$ cat src/rtl/linebuf_pkg.sv
// linebuf_pkg: types shared by the ifmap streamer and the line-buffer path.
//   pixel_t : one 8-bit feature-map pixel
//   state_e : ifmap_streamer frame FSM states
//   beat_t  : one stream beat {data, eol, eof}
package linebuf_pkg;

   typedef logic [7:0] pixel_t;

   typedef enum logic [1:0] {
      ST_IDLE  = 2'd0,
      ST_RUN   = 2'd1,
      ST_DRAIN = 2'd2,
      ST_DONE  = 2'd3
   } state_e;

   typedef struct packed {
      pixel_t data;
      logic   eol;
      logic   eof;
   } beat_t;

endpackage

$ cat src/rtl/stream_skid_fifo.sv
// stream_skid_fifo: 2-entry first-word-fall-through FIFO of beat_t.
// The head entry drives dout_o directly, so it is held stable until popped.
// Ports:
//   clk, rst   clock, synchronous active-high reset (clears entries and count)
//   push_i     write din_i this cycle (caller guarantees space)
//   din_i      beat to write
//   pop_i      consumer takes the head this cycle (ignored when empty)
//   valid_o    head holds a beat
//   dout_o     head beat
//   count_o    number of stored beats (0..2)
module stream_skid_fifo
   import linebuf_pkg::*;
(
   input  logic       clk,
   input  logic       rst,
   input  logic       push_i,
   input  beat_t      din_i,
   input  logic       pop_i,
   output logic       valid_o,
   output beat_t      dout_o,
   output logic [1:0] count_o
);

   beat_t      head_q, head_d;
   beat_t      tail_q, tail_d;
   logic [1:0] count_q, count_d;
   logic       do_pop;

   assign do_pop = pop_i && (count_q != 2'd0);

   always_comb begin
      head_d  = head_q;
      tail_d  = tail_q;
      count_d = count_q;
      case ({push_i, do_pop})
         2'b10: begin
            if (count_q == 2'd0) head_d = din_i;
            else                 tail_d = din_i;
            count_d = count_q + 2'd1;
         end
         2'b01: begin
            head_d  = tail_q;
            count_d = count_q - 2'd1;
         end
         2'b11: begin
            // simultaneous: the pushed beat lands behind whatever is left
            if (count_q == 2'd1) begin
               head_d = din_i;
            end else begin
               head_d = tail_q;
               tail_d = din_i;
            end
         end
         default: ;
      endcase
   end

   always_ff @(posedge clk) begin
      if (rst) begin
         head_q  <= '0;
         tail_q  <= '0;
         count_q <= '0;
      end else begin
         head_q  <= head_d;
         tail_q  <= tail_d;
         count_q <= count_d;
      end
   end

   assign valid_o = (count_q != 2'd0);
   assign dout_o  = head_q;
   assign count_o = count_q;

endmodule

$ cat src/rtl/ifmap_streamer.sv
// ifmap_streamer: reads an IMG_H x IMG_W feature map from a 1-cycle-latency
// SRAM and streams it in raster order over valid/ready, optionally wrapped in
// a one-pixel zero border.
// Build option: IFMAP_STREAMER_ZERO_PAD_EN defined -> zero border (P=1),
//               undefined -> plain IMG_H x IMG_W frame (P=0).
// Ports:
//   clk, rst             clock, synchronous active-high reset
//   start, base_addr     frame request and SRAM start address (IDLE only)
//   busy, done           frame in progress / one-cycle completion pulse
//   mem_rd_en, mem_addr  SRAM read strobe and address
//   mem_rdata            SRAM data, valid the cycle after mem_rd_en
//   out_valid/out_ready  beat handshake
//   out_data/eol/eof     pixel, last column of row, last pixel of frame
//
// state    | meaning
// ST_IDLE  | waiting for start
// ST_RUN   | issuing one position per cycle while credit allows
// ST_DRAIN | all positions issued, waiting for FIFO and read pipe to empty
// ST_DONE  | done pulse, back to idle
module ifmap_streamer
   import linebuf_pkg::*;
#(
   parameter int IMG_W  = 16,
   parameter int IMG_H  = 16,
   parameter int ADDR_W = 10
) (
   input  logic              clk,
   input  logic              rst,
   input  logic              start,
   input  logic [ADDR_W-1:0] base_addr,
   output logic              busy,
   output logic              done,
   output logic              mem_rd_en,
   output logic [ADDR_W-1:0] mem_addr,
   input  logic [7:0]        mem_rdata,
   output logic              out_valid,
   input  logic              out_ready,
   output logic [7:0]        out_data,
   output logic              out_eol,
   output logic              out_eof
);

`ifdef IFMAP_STREAMER_ZERO_PAD_EN
   localparam int P = 1;
`else
   localparam int P = 0;
`endif

   localparam int OUT_W = IMG_W + 2 * P;
   localparam int OUT_H = IMG_H + 2 * P;
   localparam int CW    = $clog2(OUT_W);
   localparam int RW    = $clog2(OUT_H);

   state_e            state_q, state_d;
   logic [RW-1:0]     row_q, row_d;
   logic [CW-1:0]     col_q, col_d;
   logic [ADDR_W-1:0] row_ptr_q, row_ptr_d;
   logic              inflight_q, inflight_d;
   logic              tag_zero_q, tag_zero_d;
   logic              tag_eol_q, tag_eol_d;
   logic              tag_eof_q, tag_eof_d;

   logic              issue;
   logic              pop;
   logic              credit_ok;
   logic              last_col, last_row;
   logic              border, interior_row;
   logic [1:0]        fifo_count;
   logic [ADDR_W-1:0] rd_addr;
   beat_t             ret_beat;
   beat_t             head_beat;

   assign pop      = out_valid && out_ready;
   // a beat popping this cycle frees its slot for the read issued now
   assign credit_ok = (({1'b0, fifo_count} - {2'b00, pop}) + {2'b00, inflight_q}) < 3'd2;

   assign last_col     = (col_q == CW'(OUT_W - 1));
   assign last_row     = (row_q == RW'(OUT_H - 1));
   assign border       = (P != 0) && ((row_q == '0) || last_row || (col_q == '0) || last_col);
   assign interior_row = (P == 0) || ((row_q != '0) && !last_row);
   assign rd_addr      = row_ptr_q + ADDR_W'(col_q) - ADDR_W'(P);

   always_comb begin
      state_d    = state_q;
      row_d      = row_q;
      col_d      = col_q;
      row_ptr_d  = row_ptr_q;
      issue      = 1'b0;
      case (state_q)
         ST_IDLE: begin
            if (start) begin
               row_ptr_d = base_addr;
               row_d     = '0;
               col_d     = '0;
               state_d   = ST_RUN;
            end
         end
         ST_RUN: begin
            if (credit_ok) begin
               issue = 1'b1;
               if (last_col) begin
                  col_d = '0;
                  row_d = row_q + RW'(1);
                  if (interior_row) row_ptr_d = row_ptr_q + ADDR_W'(IMG_W);
                  if (last_row) state_d = ST_DRAIN;
               end else begin
                  col_d = col_q + CW'(1);
               end
            end
         end
         ST_DRAIN: begin
            if ((fifo_count == 2'd0) && !inflight_q) state_d = ST_DONE;
         end
         ST_DONE: begin
            state_d = ST_IDLE;
         end
         default: state_d = ST_IDLE;
      endcase
      inflight_d = issue;
      tag_zero_d = border;
      tag_eol_d  = last_col;
      tag_eof_d  = last_col && last_row;
   end

   always_ff @(posedge clk) begin
      if (rst) begin
         state_q    <= ST_IDLE;
         row_q      <= '0;
         col_q      <= '0;
         row_ptr_q  <= '0;
         inflight_q <= 1'b0;
         tag_zero_q <= 1'b0;
         tag_eol_q  <= 1'b0;
         tag_eof_q  <= 1'b0;
      end else begin
         state_q    <= state_d;
         row_q      <= row_d;
         col_q      <= col_d;
         row_ptr_q  <= row_ptr_d;
         inflight_q <= inflight_d;
         tag_zero_q <= tag_zero_d;
         tag_eol_q  <= tag_eol_d;
         tag_eof_q  <= tag_eof_d;
      end
   end

   assign mem_rd_en = issue && !border;
   assign mem_addr  = mem_rd_en ? rd_addr : '0;
   assign busy      = (state_q != ST_IDLE);
   assign done      = (state_q == ST_DONE);

   // return stage: border slots carry a zero instead of the SRAM word
   always_comb begin
      ret_beat.data = tag_zero_q ? 8'h00 : mem_rdata;
      ret_beat.eol  = tag_eol_q;
      ret_beat.eof  = tag_eof_q;
   end

   stream_skid_fifo u_fifo (
      .clk     (clk),
      .rst     (rst),
      .push_i  (inflight_q),
      .din_i   (ret_beat),
      .pop_i   (pop),
      .valid_o (out_valid),
      .dout_o  (head_beat),
      .count_o (fifo_count)
   );

   assign out_data = head_beat.data;
   assign out_eol  = head_beat.eol;
   assign out_eof  = head_beat.eof;

endmodule

$ cat config.mk
export PLATFORM = asap7
export DESIGN_NAME = ifmap_streamer
export DESIGN_NICKNAME = d
export VERILOG_FILES = /design/src/rtl/linebuf_pkg.sv /design/src/rtl/stream_skid_fifo.sv /design/src/rtl/ifmap_streamer.sv
export SDC_FILE = /design/constraint.sdc
export NUM_CORES = 1
export LEC_CHECK = 0
export ABC_AREA = 0
export BUFFER_PORTS_ARGS = -buffer_cell BUFx2_ASAP7_75t_R
export CAP_MARGIN = 20
export CORE_MARGIN = 0.5
export CORE_UTILIZATION = 59
export CORNER = TC
export CTS_BUF_LIST = BUFx4_ASAP7_75t_R
export CTS_CLUSTER_DIAMETER = 25
export DETAILED_ROUTE_END_ITERATION = 6
export GPL_TIMING_DRIVEN = 0
export PLACE_DENSITY = 0.84
export SYNTH_ARGS = -nofsm -noshare
export SYNTH_HDL_FRONTEND = slang
export SYNTH_SLANG_ARGS = --single-unit
$ cat constraint.sdc
# times in ps, capacitances in fF
create_clock -name clk -period 380 [get_ports clk]
set_clock_uncertainty 5 [all_clocks]
set_input_delay 19 -clock clk [delete_from_list [all_inputs] [get_ports clk]]
set_output_delay 19 -clock clk [all_outputs]
set_load 0.5 [all_outputs]
Word level (Yosys, flattened, before mapping)
Index checks and enable logic that the tools add are counted.

word-level totals
  register bits after elaboration = 45
  input port bits = 22
  output and inout port bits = 24
  logic and storage cells = 85

cells by class
  $add $sub $neg = 8
  order comparisons = 1
  equality and inequality tests = 17
  muxes and demuxes = 27
  reduce and logical (&&, ||, !) cells = 18

operator list
  kind                     count
  $mux W10                 8
  $pmux W10 S2             2
  $pmux W10 S3             1
  $mux W4                  5
  $pmux W4 S2              2
  $ne A2 B2 Y1 const B     7
  $add A10 B4 Y10          1
  $add A10 B5 Y10 const B  1
  $mux W2                  5
  $reduce_bool A2 Y1       5
  $add A4 B1 Y4 const B    2
  $eq A2 B2 Y1 const B     4
  $eq A4 B4 Y1 const B     2
  $pmux W2 S4              1
  $eq A2 B1 Y1 const B     3
  $reduce_and A3 Y1        2
  $reduce_and A5 Y1        1
  $logic_and A1 B1 Y1      4
  $logic_not A2 Y1         2
  $pmux W2 S2              1
  $reduce_and A4 Y1        1
  $add A3 B1 Y3            1
  $lt A3 B2 Y1 const B     1
  $reduce_bool A3 Y1       1
  7 further kinds          8

Longest topological paths before layout
Gate-level depths: netlist of run 1.

  depth after elaboration = 8
  mapped depth = 8
  mapped depth without buffers = 7

By module
From an unflattened synthesis of run 1, not the netlist that was laid out.

unflattened totals
  cells, all modules = 301
  area total of the unflattened synthesis = 39.191 um^2

modules (own cells, without submodules)
  module            times used  cells an instance  area an instance (um^2)  seq. area each (um^2)
  ifmap_streamer    1           187                23.722                   6.707
  stream_skid_fifo  1           114                15.469                   6.415

Worst setup path after synthesis of run 1
Ideal clock, no wire load.

  kind = register to output
  from = register col_q[0]
  to = output mem_addr[6]
  data arrival time = 265.3 ps
  required time = 356.0 ps
  slack = 90.7 ps
  cell stages (with the launch flop) = 9
  path buffers = 1
  path through = DFFHQNx1 BUFx6f NOR2x1 FAx1 MAJx2 MAJx2 OR3x1 XOR2x2 AND2x2

on the way
  word-level cells in the longest chain between the ends = 2

ends and longest elaborated chain
  element                 RTL line               text
  start, declared         ifmap_streamer.sv:56   logic [CW-1:0] col_q, col_d;
  start signal, assigned  ifmap_streamer.sv:138  col_q <= col_d;
  $add A10 B4 Y10         ifmap_streamer.sv:81   assign rd_addr = row_ptr_q + ADDR_W'(col_q) - ADDR_W'(P);
  $mux W10                ifmap_streamer.sv:148  assign mem_addr = mem_rd_en ? rd_addr : '0;
  end, declared           ifmap_streamer.sv:34   output logic [ADDR_W-1:0] mem_addr,

Every way passes these cells.

Final worst setup path of run 1
Same ends and word-level chain as after synthesis.

==> out/results.txt, run 1 <==
outcome - finished, final reports clean
Worst slew margin - 0.662
maximum clock insertion buffer count - 2
Area after DPL - 42.2 µm²
Initial Utilization - 0.604
routability-driven placement congestion ratio - 0.536
hpwl dp - 486 µm
first-pass GRT wire length - 1.16 mm
YS warnings - 1
Max-cap violations - 0
worst-case vdd ir drop - 0.00306 V
num rows - 29
commonest cells after routing, fill and taps aside - 83 x BUFx2, 45 x DFFHQNx1, 29 x INVx1, 23 x AND2x2, 22 x NAND2x1
sequential fraction of the synthesis area - 0.352
n_diodes - 0
CP dominant cell by count - MAJx2
grt total ovfl - 0
FF-to-FF Start - col_q[0]$_SDFFE_PP0P_
Post-Layout Inst Area - 45.7 µm²
Filler Cell Count - 337
Tightest Pin Transition - 108 ps
Post-Syn Area - 37.3 µm²
most common cell after layout, fill and taps aside - BUFx2
Slowest cell on crit path - DFFHQNx1
hold endpoint - row_ptr_q[1]$_SDFFE_PP0P_
share of cells above drive strength 1 - 0.504
largest net degree at the start of global routing - 17
I/O Buffers - 44
Crit Path Category - reg2out
CTS Sinks - 45
clock slew at reported path FFs - 30 ps
Final ANT Viol Nets - 0
Via density - 6.73
CTS tree - built
P_leak - 43.4 nW
root buffer cell - BUFx4
ys async rst share - 0
core area - 61.7 µm²
Skew-Pair Late Insertion Delay - 59 ps
Core Util, Final - 0.739
Worst R2R Setup Slack - 57 ps
max incr delay on CP - 58 ps
DRT Wirelength - 708 µm
Die Ht - 8.95 µm
Seq. cell area - 13.1 µm²
R2R cell count - 7
fmax - 2670 MHz
hold_sp - base_addr[1]
CTS resizes - 0
Horiz. Die Dim - 8.95 µm
Layout area overhead - 22.4%
boundary pin count - 46
Synth Flop Type - DFFHQNx1
Clock H-tree levels - 2
initial drt markers - 39
hold depth - 3
synthesized instance count - 291
via count - 2914
final setup fails - 0
CTS buffer count - 5
Pre-antenna DRT Iters - 3
maximum fanout along the worst path - 3
Yosys cell types - 37
PD cells - 10200 nW/µm²
Synthesized Nets - 314
worst path cell trace - BUFx6f > NOR2x1 > FAx1 > MAJx2 > MAJx2 > OR3x1 > XOR2x2 > AND2x2 > BUFx2
Hold Crit Class - in2reg
Final Hold Fails - 0
Final period util - 0.986
startpoint types - flip-flop
GRT Resource Usage Total - 0.113
CP arrival - 351 ps
multi-input logic area - 21.0 µm²
DR WL/cell - 1.64 µm
Req. time, crit path - 356 ps
fin crit period - 374 ps
FF-to-FF End - row_q[1]$_SDFFE_PP0P_
drc violations - 0
syn avg cell area - 0.128 µm²
full die area - 80.1 µm²
Nets - 397
Synth Register Bits - 45
via count of the first global-routing pass - 2654
final-report max-slew violation count - 0
endpoint class of the critical path - output pin
flip-flops by register name, summed over array words and instances (netlist names):
name            cells
state_q             2
tag_eof_q           1
u_fifo.count_o      2
row_ptr_q          10
u_fifo.tail_q      10
tag_eol_q           1
row_q               4
col_q               4
inflight_q          1
u_fifo.dout_o      10
cells in the mapped netlist, types with 2 or more instances:
| cell | instances | area share |
|---|---|---|
| AND2x2 | 23 | 0.054 |
| AND3x1 | 7 | 0.016 |
| AND4x1 | 3 | 0.0082 |
| AO21x1 | 13 | 0.031 |
| AO32x1 | 2 | 0.0063 |
| AOI211x1 | 2 | 0.0094 |
| AOI21x1 | 2 | 0.0063 |
| AOI221x1 | 2 | 0.011 |
| BUFx2 | 14 | 0.027 |
| BUFx3 | 5 | 0.012 |
| BUFx6f | 3 | 0.012 |
| DFFHQNx1 | 45 | 0.35 |
| INVx1 | 29 | 0.034 |
| MAJx2 | 2 | 0.0070 |
| NAND2x1 | 22 | 0.052 |
| NAND3x1 | 2 | 0.0086 |
| NOR2x1 | 14 | 0.033 |
| OA211x2 | 21 | 0.066 |
| OA21x2 | 17 | 0.047 |
| OAI21x1 | 7 | 0.022 |
| OAI22x1 | 8 | 0.031 |
| OR2x2 | 4 | 0.0094 |
| OR3x1 | 14 | 0.033 |
| OR4x1 | 7 | 0.019 |
| OR5x1 | 2 | 0.0063 |
| XNOR2x2 | 4 | 0.017 |
| XOR2x2 | 7 | 0.030 |
how the worst max path moves through the flow:
stage	from	end	slack [ps]	depth (start not counted)
after floorplan	col_q[0]$_SDFFE_PP0P_	mem_addr[6]	91	8
after global placement	col_q[1]$_SDFFE_PP0P_	mem_addr[6]	65	8
after detailed placement	col_q[1]$_SDFFE_PP0P_	mem_addr[6]	64	8
after CTS	col_q[0]$_SDFFE_PP0P_	mem_addr[6]	3	9
after global routing	col_q[0]$_SDFFE_PP0P_	mem_addr[6]	-3	9
final	col_q[0]$_SDFFE_PP0P_	mem_addr[6]	6	9
cell type report:
cell class              count  area share
plain buffers              22      0.0415
flip-flops and latches     45       0.287
inverters                  29      0.0278
clock buffers               5      0.0112
well taps                  58      0.0370
multi-input cells         195       0.460
clock inverters             3      0.0115
repair buffers             76       0.124
stage by stage:
stage	worst slack (ps)	std cells	power (mW)	hold slack [ps]	TNS, ps
finish	5.50	433	0.467	1.09	0
global route	-2.62	433	0.482	0.0195	-2.62
CTS	2.89	421	0.463	0.150	0
detailed placement	64.4	393	0.382	49.7	0
global placement	65.2	393	0.379	48.5	0
floorplan	90.7	291	0.346	24.6	0
power breakdown:
part	leakage, nW	internal [mW]	switching (mW)
sequential	9.95	0.170	0.0172
combinational	32.5	0.0973	0.0998
clock	0.978	0.0293	0.0533
total	43.4	0.297	0.170
metal layers:
metal / global-route usage / routed length [µm] / vias up
M2: 0.270 / 264 / 1539
M6: 0 / 0 / 0
M4: 0.0289 / 61 / 42
M1: - / - / 1168
M7: 0 / 0 / -
M5: 0.0329 / 29 / 0
M3: 0.216 / 352 / 165
what timing repair did:
action	4_1_cts	5_1_grt
pin swaps	2	3
hold endpoints to repair	26	7
setup buffers	2	5
setup endpoints to repair	1	1
hold buffers	18	7
critical path, delay by kind of cell (launching register included):
family,cells,cell delay [ps]
fa+ha+maj,3,96
buf+inv,2,38
flops,1,58
xor+xnor,1,34
simple gates,3,64
kinds of logic (layout without fill, tap and decap cells):
group / count (synthesis) / after routing / share of synthesized area
and+or+nand+nor: 101 / 101 / 0.250
AOI/OAI and AO/OA: 79 / 79 / 0.250
buffers and inverters: 51 / 135 / 0.0849
DFF: 45 / 45 / 0.352
xor gates and xnor gates: 11 / 11 / 0.0473
adders and majority gates: 4 / 4 / 0.0164
No activity file was read; power rests on OpenSTA's default activity.
==> inputs of run 2 (changes only) <==
Settings changed: HOLD_SLACK_MARGIN set to 10.0, SETUP_SLACK_MARGIN set to 15.0.
==> run 2 against run 1 <==
Compared with the run above:
- routed wire length grew 2.4%
- largest cell class unchanged
- worst setup slack gained 15 ps
- highest routed layer unchanged
- largest power group unchanged
- global-route usage grew 0.42 points
==> out/results.txt, run 2 (synthesized netlist as in run 1, its figures left out) <==
Nets - 412
final-report max-slew violation count - 0
P_leak - 44.7 nW
DRT Wirelength - 725 µm
n_diodes - 0
WL M2 - 273 µm
TNS Setup - 0 ps
Tightest Pin Transition - 109 ps
Area after DPL - 42.2 µm²
Die Ht - 8.95 µm
num rows - 29
startpoint types - flip-flop
routability-driven placement congestion ratio - 0.536
largest net degree at the start of global routing - 17
WL M3 - 356 µm
clock network power share - 0.175
commonest cells after routing, fill and taps aside - 96 x BUFx2, 45 x DFFHQNx1, 28 x INVx1, 23 x AND2x2, 22 x NAND2x1
via count of the first global-routing pass - 2745
CTS Sinks - 45
fmax - 2780 MHz
fin crit period - 360 ps
initial drt markers - 40
drc violations - 0
Hold Crit Class - in2reg
Req. time, crit path - 356 ps
Internal Pwr Total - 0.300 mW
hpwl dp - 486 µm
Pre-antenna DRT Iters - 3
endpoint class of the critical path - output pin
Core Util, Final - 0.759
grt total ovfl - 0
Worst Path Buf+Inv - 2
core area - 61.7 µm²
worst path cell trace - BUFx6f > NOR2x2 > FAx1 > MAJx2 > MAJx2 > OR3x1 > XOR2x2 > AND2x2 > BUFx3
part of the power in combinational logic - 0.427
Skew-Pair Late Insertion Delay - 59 ps
Crit Path Category - reg2out
Layout area overhead - 25.7%
Max-cap violations - 0
Initial Utilization - 0.604
Slowest cell on crit path - DFFHQNx1
GRT Resource Usage Total - 0.117
worst-case vdd ir drop - 0.00310 V
final setup fails - 0
boundary pin count - 46
outcome - finished, final reports clean
CP arrival - 336 ps
maximum clock insertion buffer count - 2
unrepaired setup endpoints after global routing - true
CTS tree - built
Top Family by Delay on Critical Path - adder cells
maximum fanout along the worst path - 2
CTS buffer count - 5
root buffer cell - BUFx4
Clock H-tree levels - 2
Hold WS - 11.3 ps
most common cell after layout, fill and taps aside - BUFx2
full die area - 80.1 µm²
CP dominant cell by count - MAJx2
Switching Power - 0.172 mW
switching share of power - 0.364
max incr delay on CP - 57 ps
Worst slew margin - 0.658
share of cells above drive strength 1 - 0.528
Post-Layout Inst Area - 46.8 µm²
I/O Buffers - 44
Final period util - 0.946
PD cells - 10100 nW/µm²
Via density - 6.60
Filler Cell Count - 318
Final Hold Fails - 0
via count - 2955
Final ANT Viol Nets - 0
DR WL M4 - 65 µm
Reg power frac - 0.398
clock slew at reported path FFs - 30 ps
DR WL/cell - 1.62 µm
first-pass GRT wire length - 1.20 mm
Horiz. Die Dim - 8.95 µm
[run 2: final timing paths]
kind              depth (start not counted)                             to  slack [ps]                      start
setup / recovery                          9                    mem_addr[6]          20      col_q[0]$_SDFFE_PP0P_
hold / removal                            4  u_fifo.dout_o[7]$_SDFFE_PP0P_          11               mem_rdata[5]
setup reg to reg                          7          row_q[1]$_SDFFE_PP0P_          58      col_q[0]$_SDFFE_PP0P_
hold reg to reg                           1      row_ptr_q[7]$_SDFFE_PP0P_          62  row_ptr_q[7]$_SDFFE_PP0P_
[run 2: power groups by stage]
stage               clock network, mW  logic [mW]  registers [mW]
floorplan                           0       0.154           0.192
global placement                    0       0.186           0.194
detailed placement                  0       0.188           0.194
CTS                            0.0829       0.199           0.187
global route                   0.0869       0.212           0.189
finish                         0.0828       0.201           0.188
[run 2: what timing repair did]
item                                   CTS  global route
hold buffers                            35             5
resized for setup                        1             3
setup endpoints to repair                1             8
pin swaps                                3             6
setup buffers                            5             2
endpoints found under the hold margin   28             5
gates cloned                             0             0
[run 2: metrics by stage]
stage	power [mW]	setup WS [ps]	cells
floorplan	0.346	90.7	291
global placement	0.379	65.2	393
detailed placement	0.382	64.4	393
CTS	0.469	17.0	441
global route	0.487	11.7	448
finish	0.472	20.5	448
[run 2: worst min-delay path, stage by stage]
cell and delay (ps):
BUFx2 15, BUFx2 18, AND2x2 19, OA21x2 22
[run 2: layout make-up]
type	count	area, µm²	share of cell area
multi-input combinational	195	21.1	0.449
sequential	45	13.1	0.280
timing repair buffer	91	6.75	0.144
buffer	22	1.91	0.0408
tap	58	1.69	0.0361
inverter	29	1.28	0.0274
clock inverter	3	0.525	0.0112
clock buffer	5	0.510	0.0109
[run 2: metal layers]
layer	vias to the layer above	part of all wire	global-route usage
M7	-	0	0
M6	0	0	0
M5	0	0.041	0.0318
M4	42	0.090	0.0289
M3	159	0.49	0.227
M2	1556	0.38	0.281
M1	1198	-	-
